===== config.mk =====
export PLATFORM = ihp-sg13g2
export DESIGN_NAME = interrupt_controller
export DESIGN_NICKNAME = d
export VERILOG_FILES = /design/src/rtl/interrupt_controller.sv
export SDC_FILE = /design/constraint.sdc
export NUM_CORES = 1
export LEC_CHECK = 0
export BUFFER_PORTS_ARGS = -buffer_cell sg13g2_buf_2
export CORE_ASPECT_RATIO = 1.25
export CORE_MARGIN = 35
export CORE_UTILIZATION = 39
export CTS_CLUSTER_DIAMETER = 60
export CTS_CLUSTER_SIZE = 4
export DETAILED_ROUTE_END_ITERATION = 6
export GPL_TIMING_DRIVEN = 1
export PLACE_DENSITY = 0.77
export SYNTH_ARGS = -nofsm -noshare
export SYNTH_HDL_FRONTEND = slang
export SYNTH_SLANG_ARGS = --single-unit

===== constraint.sdc =====
create_clock -name clk -period 0.8 [get_ports clk]
set_input_delay 0.16 -clock clk [delete_from_list [all_inputs] [get_ports clk]]
set_output_delay 0.16 -clock clk [all_outputs]
set_load 0.005 [all_outputs]

===== src/rtl/interrupt_controller.sv =====
// Four-source fixed-priority interrupt arbiter with a request/ack/done trap handshake.
// Define INTC_EXT_SYNC_EN to add a 2-flop synchronizer on int_ext1/int_ext2.
module interrupt_controller (
   input  logic        clk,
   input  logic        reset,
   input  logic        int_ext1,
   input  logic        int_ext2,
   input  logic        tim1_irq,
   input  logic        tim2_irq,
   input  logic [1:0]  reg_addr,
   input  logic [31:0] reg_wdata,
   input  logic        reg_we,
   output logic [31:0] reg_rdata,
   output logic        irq_req,
   output logic [1:0]  irq_cause,
   input  logic        irq_ack,
   input  logic        irq_done
);
   localparam logic [1:0] ST_IDLE    = 2'd0;
   localparam logic [1:0] ST_REQUEST = 2'd1;
   localparam logic [1:0] ST_SERVICE = 2'd2;

`ifdef INTC_EXT_SYNC_EN
   localparam int STAGES = 4;
`else
   localparam int STAGES = 2;
`endif

   logic [1:0]  pin;
   logic [1:0]  ext_edge;
   logic [3:0]  enable_reg;
   logic [3:0]  pending_reg;
   logic [3:0]  pending_next;
   logic [3:0]  set_vec;
   logic [3:0]  w1c_vec;
   logic [3:0]  ack_vec;
   logic [3:0]  masked;
   logic        gie_reg;
   logic [1:0]  state_reg;
   logic [1:0]  cause_reg;
   logic [1:0]  winner;
   logic        req_reg;

   assign pin = {int_ext2, int_ext1};

   // The top two chain stages are the edge detector (s, s_prev). valid_reg
   // tracks which stages hold a real post-reset sample, so a pin that is
   // already high when reset releases never looks like a rising edge.
   genvar gi;
   generate
      for (gi = 0; gi < 2; gi++) begin : g_ext
         logic [STAGES-1:0] chain_reg;
         logic [STAGES-1:0] valid_reg;

         always_ff @(posedge clk or posedge reset) begin
            if (reset) begin
               chain_reg <= '0;
               valid_reg <= '0;
            end else begin
               chain_reg <= {chain_reg[STAGES-2:0], pin[gi]};
               valid_reg <= {valid_reg[STAGES-2:0], 1'b1};
            end
         end

         assign ext_edge[gi] = chain_reg[STAGES-2] & ~chain_reg[STAGES-1] & valid_reg[STAGES-1];
      end
   endgenerate

   assign set_vec      = {tim2_irq, tim1_irq, ext_edge};
   assign w1c_vec      = (reg_we && reg_addr == 2'd1) ? reg_wdata[3:0] : 4'h0;
   assign ack_vec      = (state_reg == ST_REQUEST && irq_ack) ? (4'b0001 << cause_reg) : 4'h0;
   // New events are ORed in last so they survive a same-cycle clear.
   assign pending_next = (pending_reg & ~w1c_vec & ~ack_vec) | set_vec;
   assign masked       = pending_reg & enable_reg;

   always_comb begin
      winner = 2'd0;
      for (int i = 3; i >= 0; i--) begin
         if (masked[i]) winner = 2'(i);
      end
   end

   always_ff @(posedge clk or posedge reset) begin
      if (reset) begin
         enable_reg  <= 4'h0;
         pending_reg <= 4'h0;
         gie_reg     <= 1'b0;
         state_reg   <= ST_IDLE;
         cause_reg   <= 2'd0;
         req_reg     <= 1'b0;
      end else begin
         pending_reg <= pending_next;
         if (reg_we && reg_addr == 2'd0) enable_reg <= reg_wdata[3:0];
         if (reg_we && reg_addr == 2'd2) gie_reg <= reg_wdata[0];
         case (state_reg)
            ST_IDLE: begin
               if (gie_reg && (|masked)) begin
                  state_reg <= ST_REQUEST;
                  req_reg   <= 1'b1;
                  cause_reg <= winner;
               end
            end
            ST_REQUEST: begin
               if (irq_ack) begin
                  state_reg <= ST_SERVICE;
                  req_reg   <= 1'b0;
               end
            end
            ST_SERVICE: begin
               if (irq_done) state_reg <= ST_IDLE;
            end
            default: begin
               state_reg <= ST_IDLE;
               req_reg   <= 1'b0;
            end
         endcase
      end
   end

   always_comb begin
      reg_rdata = 32'h0;
      case (reg_addr)
         2'd0: reg_rdata[3:0] = enable_reg;
         2'd1: reg_rdata[3:0] = pending_reg;
         2'd2: reg_rdata[0]   = gie_reg;
         2'd3: reg_rdata[3:0] = {cause_reg, state_reg == ST_REQUEST, state_reg == ST_SERVICE};
         default: reg_rdata = 32'h0;
      endcase
   end

   assign irq_req   = req_reg;
   assign irq_cause = cause_reg;

endmodule


==> results of run 1 <==
==> cell families (layout without fill, tap and decap cells) <==
group	count (synthesis)	in the layout	share of synthesized area, %
buffers and inverters	41	61	16.1
and+or+nand+nor	29	29	14.6
AOI/OAI and AO/OA	22	22	10.8
DFF	20	20	50.1
muxes	7	7	7.71
other	2	29	0.743
==> critical path: stages (launching register included) <==
cell	delay, ns
dfrbpq_2	0.20
nor2b_2	0.13
a21oi_2	0.07
o21ai_1	0.09
buf_2	0.10
==> placed cells by master, fill, tap and decap left out, drive strengths merged, types with 5 or more instances in the layout <==
cell and count:
nand2 6, nand3b 5, o21ai 15, inv 12, mux2 6, dfrbpq 20, a22oi 6, tielo 28
buf 49
==> metrics by stage <==
step	setup TNS [ns]	util [%]	std cells
2_1_floorplan	0	-	148
3_3_place_gp	-0.0193	45.9	152
3_5_place_dp	-0.0500	45.9	152
4_1_cts	-0.544	50.0	170
5_1_grt	-0.851	52.3	168
6_report	-0.446	52.3	168
==> where the power goes <==
group / switching (µW) / total [µW] / internal (µW)
Clock: 210 / 439 / 229
Sequential: 125 / 1780 / 1660
Combinational: 461 / 1080 / 617
Total: 795 / 3300 / 2500
==> area by class of cell <==
| cell class | instances | area, µm² | share of cell area [%] |
|---|---|---|---|
| Clock buffer | 5 | 72.6 | 2.92 |
| Sequential cell | 20 | 992 | 39.9 |
| Tie cell | 29 | 210 | 8.46 |
| Multi-Input combinational cell | 58 | 693 | 27.9 |
| Inverter | 12 | 65.3 | 2.63 |
| Timing Repair Buffer | 44 | 454 | 18.2 |
==> path summary, 6_finish.rpt <==
kind | startpoint | endpoint | slack [ns] | cells after the start
worst max-delay path | state_reg[0] | reg_rdata[1] | -0.13 | 4
worst min-delay path | int_ext1 | g_ext[0].chain_reg[0] | 0.06 | 1
worst max register to register | state_reg[0] | irq_cause[1] | -0.02 | 5
worst min register to register | g_ext[1].valid_reg[0] | g_ext[0].valid_reg[1] | 0.20 | 0
max in group asynchronous | reset | g_ext[1].chain_reg[1] | 0.35 | 3
min in group asynchronous | reset | pending_reg[3] | 0.24 | 2
==> per-layer routing <==
metal	track usage, %	routed length [µm]	vias up	part of all wire (%)
Metal3	6.16	2480	19	50
Metal5	0	0	-	0
Metal2	7.65	2350	393	48
Metal4	0	104	0	2.1
Metal1	-	-	460	-
==> repair_timing <==
action                                  4_1_cts  5_1_grt
resized for setup                            10       15
endpoints found under the setup margin        6       15
hold buffers                                  0        0
hold endpoints to repair                      0        0
pin swaps                                     2        6
setup buffers                                13        2
==> results.toml, run 1 <==
[floorplanning]
die_x_um = 133
tap_cells = 0
rows = 20
start_util_pct = 41.1
pin_count = 78
die_y_um = 149
core_area_mm2 = 0.00475
dieArea_mm2 = 0.0199

[placed_design]
dp_hpwl_mm = 4.01
dpl_cell_area_mm2 = 0.00218
io_buffers = 21
gp_congestion = 0.561
place_worst_setup_slack_ns = -0.0313

[finish]
nets = 213
drive_gt1_share_pct = 32.7
design_area_mm2 = 0.00249
nFillCells = 278
syn_to_final_growth_pct = 27.3
diodes = 0

[global_route]
first_global_vias = 953
antenna_found_initial = 0
grt_max_degree = 9
overflow = 0
grt_first_pass_wirelength_mm = 6.84
track_usage_pct = 3.42

[drt]
vias_per_cell = 5.19
drc = 0
finalWirelength_mm = 4.93
num_vias = 872
ant_nets = 0
wl_per_cell_um = 29.3
drt_iter0_drc = 48
dr.pass1.iters = 4

[pwr]
ir_worst_vdd_mv = 9.61
power_density_mw_per_mm2 = 1330
total_power_uw = 3300
cellLeakagePower_uw = 0.154

[critical_path]
crit_required_ns = 0.64
start_kind = "register"
crit_fanout = 2
path_class = "reg2out"
end_kind = "primary output"
cp.arrival_ns = 0.77

[timing]
setup_viol = 6
drv_fanout = 0
skew_ns = 0.00450
hold_slack_ns = 0.0615
tightest_slew_ns = 0.188
period_share_pct = 116
rsz0062_at_grt = "yes"
relSlewSlack_pct = 92.5
min_period_ns = 0.925
fmax_mhz = 1080
slew_violations = 0
layout_setup_ws_ns = -0.125
finalHoldViolCount = 0

[synth]
synthTopCellsByArea = "dfrbpq_1 50%, buf_1 10%, o21ai_1 7.0%, mux2_1 3.7%, inv_1 3.3%"
yosys-top-cells-count = "28 x buf_1, 20 x dfrbpq_1, 15 x o21ai_1, 12 x inv_1, 6 x a22oi_1"
synth_top_area_cell = "dfrbpq_1"
netlist_area_mm2 = 0.00195
yosys_warnings = 1
synth_flop_cell = "dfrbpq_1"
synth_cells = 121
synth_top_cell_area_share_pct = 50.1
yosys_register_bits = 20
synth-seq-area-share_pct = 50.1
syn_avg_cell_area_um2 = 16.1
ys_types = 24
yosysMostFrequentCell = "buf_1"

[clocking]
ctsRootBufferMaster = "buf_4"
cts.sinks = 20
clk_latency_ns = 0.19
clkSlewWorstSetupHoldPaths_ns = 0.04
htreeDepth = 2
cts_tree = "built"
numCtsBuffers = 5
clockBufferDepth = 2

[min_path]
hold_class = "in2reg"

[run_status]
status = "complete, but fails checks"
violations = "setup timing"

[flow_run]
max_cap_violations = 0
Note: power is estimated with default switching activity, not from simulation.
==> run 2, diff against run 1 <==
==> constraint.sdc (replaced) <==
create_clock -name clk -period 0.8 [get_ports clk]
set_input_delay 0.16 -clock clk [delete_from_list [all_inputs] [get_ports clk]]
set_output_delay 0.16 -clock clk [all_outputs]
set_load 0.01 [all_outputs]
==> results.toml, run 2 (synthesis gave the netlist of run 1 again) <==
[timing]
finalHoldViolCount = 0
tightest_slew_ns = 0.175
period_share_pct = 117
drv_fanout = 0
fmax_mhz = 1070
skew_ns = 0.00632
layout_setup_ws_ns = -0.133
rsz0062_at_grt = "yes"
relSlewSlack_pct = 93.0
min_period_ns = 0.933
slew_violations = 0
setup_viol = 6

[pwr]
p_sw_share_pct = 25.1
total_power_uw = 3390
ir_worst_vdd_mv = 9.88
power_frac_seq_pct = 52.3
cellLeakagePower_uw = 0.154
pwr-share-comb_pct = 34.5
pwr-share-clk_pct = 13.2
p_sw_uw = 850
power_density_mw_per_mm2 = 1360
p_int_uw = 2540

[critical_path]
crit_path_start = "state_reg[0]"
path_buf_inv = 1
crit_fanout = 3
path_depth = 4
cp_cell_sequence = "nor2b_2 -> a21oi_1 -> o21ai_1 -> buf_2"
reg2reg_depth = 5
r2r-start = "state_reg[0]"
crit_path_top_delay_cell = "dfrbpq_2"
end_kind = "primary output"
cpPeakStageDelay_ns = 0.19
cp.arrival_ns = 0.77
path_delay_family = "flip-flops"
rr_endpoint = "irq_cause[1]"
crit_path_end = "reg_rdata[1]"
crit_required_ns = 0.64
path_class = "reg2out"
rrSetupSlack_ns = -0.01
start_kind = "register"

[placed_design]
io_buffers = 21
gp_congestion = 0.562
dp_hpwl_mm = 4.17
dpl_cell_area_mm2 = 0.00219

[run_status]
violations = "setup timing"
status = "complete, but fails checks"

[drt]
vias_per_cell = 5.28
drc = 0
wl_per_cell_um = 30.7
ant_nets = 0
dr.pass1.iters = 4
finalWirelength_mm = 5.12
drt_iter0_drc = 25
num_vias = 881

[floorplanning]
pin_count = 78
start_util_pct = 41.1
die_y_um = 149
rows = 20
dieArea_mm2 = 0.0199
die_x_um = 133
tap_cells = 0
core_area_mm2 = 0.00475

[clocking]
holdBufCountCts = 0
cts_tree = "built"
clockBufferDepth = 2
ctsRootBufferMaster = "buf_4"
htreeDepth = 2
clkSlewWorstSetupHoldPaths_ns = 0.04
clk_latency_ns = 0.19
numCtsBuffers = 5
cts.sinks = 20

[flow_run]
max_cap_violations = 0

[min_path]
hold_class = "in2reg"

[finish]
layout_commonest_cell = "tielo"
design_area_mm2 = 0.00249
nFillCells = 280
drive_gt1_share_pct = 31.1
nets = 212
fin_util_pct = 52.3
diodes = 0
syn_to_final_growth_pct = 27.2
mostFrequentLayoutCells = "28 x tielo, 23 x buf_2, 15 x o21ai_1, 14 x dfrbpq_1, 13 x buf_1"

[global_route]
track_usage_pct = 3.47
grt_max_degree = 9
first_global_vias = 956
overflow = 0
grt_first_pass_wirelength_mm = 7.06
antenna_found_initial = 0
[run 2: how the worst min path moves through the flow]
stage | startpoint | slack, ns | endpoint | cells after the start
after floorplan | g_ext[1].valid_reg[0] | 0.18 | g_ext[0].valid_reg[1] | 0
after global placement | g_ext[1].valid_reg[0] | 0.18 | g_ext[0].valid_reg[1] | 0
after detailed placement | g_ext[1].valid_reg[0] | 0.20 | g_ext[0].valid_reg[1] | 0
after CTS | int_ext2 | 0.05 | g_ext[1].chain_reg[0] | 1
after global routing | int_ext2 | 0.04 | g_ext[1].chain_reg[0] | 1
final | int_ext2 | 0.06 | g_ext[1].chain_reg[0] | 1
[run 2: final cells by class]
class	count	area (µm²)	share of cell area (%)
multi-input cells	58	688	27.7
repair buffers	43	459	18.5
inverters	12	65.3	2.63
clock buffers	5	72.6	2.92
flip-flops and latches	20	991	39.9
tie cells	29	210	8.47
[run 2: stage by stage]
stage	hold WS, ns	TNS (ns)	worst slack (ns)	std cells
global route	0.0385	-0.925	-0.189	167
global placement	0.185	-0.0359	-0.0198	153
floorplan	0.184	0	0.0994	148
detailed placement	0.195	-0.0760	-0.0353	153
CTS	0.0512	-0.604	-0.146	167
finish	0.0589	-0.471	-0.133	167
[run 2: metal layers]
metal / routed length (µm) / track usage (%) / vias up
Metal5: 0 / 0 / -
Metal3: 2460 / 6.25 / 26
Metal4: 192 / 0.228 / 0
Metal1: - / - / 455
Metal2: 2470 / 7.52 / 400
[run 2: power groups by stage]
stage | combinational, µW | clock, µW | sequential [µW]
after floorplan | 433 | 0 | 1770
after global placement | 689 | 0 | 1770
after detailed placement | 734 | 0 | 1780
after CTS | 903 | 457 | 1760
after global routing | 1260 | 500 | 1790
final | 1170 | 446 | 1770
[run 2: timing repair]
action                     4_1_cts  5_1_grt
cloned                           0        0
setup endpoints to repair        7       15
resized for setup               15        9
setup buffers                    9        0
pin swaps                        5        1
==> run 3, diff against run 2 <==
--- a/config.mk
+++ b/config.mk
@@ -6,14 +6,13 @@
 export NUM_CORES = 1
 export LEC_CHECK = 0
 export BUFFER_PORTS_ARGS = -buffer_cell sg13g2_buf_2
-export CORE_ASPECT_RATIO = 1.25
 export CORE_MARGIN = 35
-export CORE_UTILIZATION = 39
+export CORE_UTILIZATION = 44
 export CTS_CLUSTER_DIAMETER = 60
 export CTS_CLUSTER_SIZE = 4
 export DETAILED_ROUTE_END_ITERATION = 6
 export GPL_TIMING_DRIVEN = 1
-export PLACE_DENSITY = 0.77
+export PLACE_DENSITY = 0.82
 export SYNTH_ARGS = -nofsm -noshare
 export SYNTH_HDL_FRONTEND = slang
 export SYNTH_SLANG_ARGS = --single-unit
==> constraint.sdc (replaced) <==
create_clock -name clk -period 0.9 [get_ports clk]
set_input_delay 0.045 -clock clk [delete_from_list [all_inputs] [get_ports clk]]
set_output_delay 0.045 -clock clk [all_outputs]
set_load 0.01 [all_outputs]
==> results.toml, run 3 (synthesis gave the netlist of run 1 again) <==
[floorplanning]
rows = 16
core_area_mm2 = 0.00401
start_util_pct = 48.8
tap_cells = 0
die_y_um = 137
pin_count = 78
die_x_um = 137
dieArea_mm2 = 0.0187

[min_path]
hold_class = "in2reg"
worstHoldStart = "tim2_irq"

[critical_path]
path_depth = 5
crit_fanout = 5
crit_required_ns = 0.98
reg2reg_depth = 5
crit_path_end = "pending_reg[1]"
rrSetupSlack_ns = 0.04
r2r-start = "state_reg[1]"
path_buf_inv = 2
path_class = "reg2reg"
start_kind = "register"
path_delay_family = "simple AND/OR/NAND/NOR gates"
crit_path_top_delay_cell = "dfrbpq_2"
rr_endpoint = "pending_reg[1]"
crit_path_start = "state_reg[1]"
cpPeakStageDelay_ns = 0.22
cp_cell_sequence = "buf_1 -> nand3b_1 -> buf_4 -> nor3_1 -> o21ai_1"
end_kind = "register"
cp.arrival_ns = 0.94

[global_route]
grt_first_pass_wirelength_mm = 6.65
track_usage_pct = 3.52
overflow = 0
grt_max_degree = 9
first_global_vias = 864
antenna_found_initial = 0

[clocking]
clk_latency_ns = 0.19
numCtsBuffers = 5
htreeDepth = 2
cts_tree = "built"
clockBufferDepth = 2
ctsRootBufferMaster = "buf_2"
cts.sinks = 20
clkSlewWorstSetupHoldPaths_ns = 0.06

[pwr]
power_density_mw_per_mm2 = 1120
ir_worst_vdd_mv = 5.69
cellLeakagePower_uw = 0.116

[finish]
mostFrequentLayoutCells = "28 x tielo, 27 x buf_2, 16 x dfrbpq_1, 15 x o21ai_1, 12 x inv_1"
syn_to_final_growth_pct = 17.2
diodes = 0
nets = 202
nFillCells = 233
drive_gt1_share_pct = 24.8
design_area_mm2 = 0.00229
fin_util_pct = 57.2
layout_commonest_cell = "tielo"

[timing]
skew_ns = 0.00261
finalSetupTns_ns = 0
tightest_slew_ns = 0.224
fmax_mhz = 1160
min_period_ns = 0.860
slew_violations = 0
relSlewSlack_pct = 91.1
period_share_pct = 95.5
finalHoldViolCount = 0
drv_fanout = 0
setup_viol = 0

[run_status]
status = "finished, final reports clean"

[drt]
finalWirelength_mm = 4.96
ant_nets = 0
highest_layer = "Metal4"
num_vias = 845
metal2_length_mm = 2.56
vias_per_cell = 5.38
route.metal3.wl_mm = 2.31
wl_per_cell_um = 31.6
drc = 0
dr.pass1.iters = 4
drt_iter0_drc = 78
metal4_length_um = 89

[flow_run]
max_cap_violations = 0

[placed_design]
dpl_cell_area_mm2 = 0.00212
dp_hpwl_mm = 4.12
gp_congestion = 0.575
io_buffers = 21
==> run 3: cell type report <==
class / count / area (µm²) / area share (%)
Tie cell: 29 / 210 / 9.19
Multi-Input combinational cell: 58 / 659 / 28.8
Inverter: 12 / 65.3 / 2.85
Sequential cell: 20 / 987 / 43.1
Clock buffer: 5 / 45.4 / 1.98
Timing Repair Buffer: 33 / 323 / 14.1
==> run 3: timing repair <==
item,4_1_cts,5_1_grt
setup endpoints to repair,2,7
setup buffers,2,4
resized for setup,6,4
endpoints found under the hold margin,4,0
hold buffers,4,0
gates cloned,0,0
==> run 3: layer usage <==
layer / global-route usage, % / vias to the layer above
Metal2: 8.27 / 384
Metal1: - / 435
Metal4: 0 / 0
Metal5: 0 / -
Metal3: 6.02 / 26
==> run 3: how the worst min path moves through the flow <==
stage | end | cells past startpoint
floorplan | g_ext[0].chain_reg[0] | 0
global placement | g_ext[0].chain_reg[0] | 1
detailed placement | g_ext[1].chain_reg[0] | 1
CTS | pending_reg[3] | 3
global route | pending_reg[3] | 3
finish | pending_reg[3] | 3
==> run 3: power breakdown <==
part	internal, µW	switching [µW]	total (µW)
Combinational	330	332	662
Clock	110	179	290
Sequential	1460	143	1600
==> run 3: per-stage QoR <==
stage	setup slack [ns]	total power [µW]	hold slack, ns	std cells
floorplan	0.199	1960	0.0772	148
global placement	0.119	2130	0.137	143
detailed placement	0.0350	2180	0.136	143
CTS	0.00273	2530	0.00911	154
global route	-0.00962	2680	0.0168	157
finish	0.0402	2560	0.0123	157
==> run 3: worst register-to-register path, stage by stage (launching register included) <==
cell and delay (ns):
dfrbpq_2 0.22, buf_1 0.07, nand3b_1 0.10, buf_4 0.10, nor3_1 0.16, o21ai_1 0.10
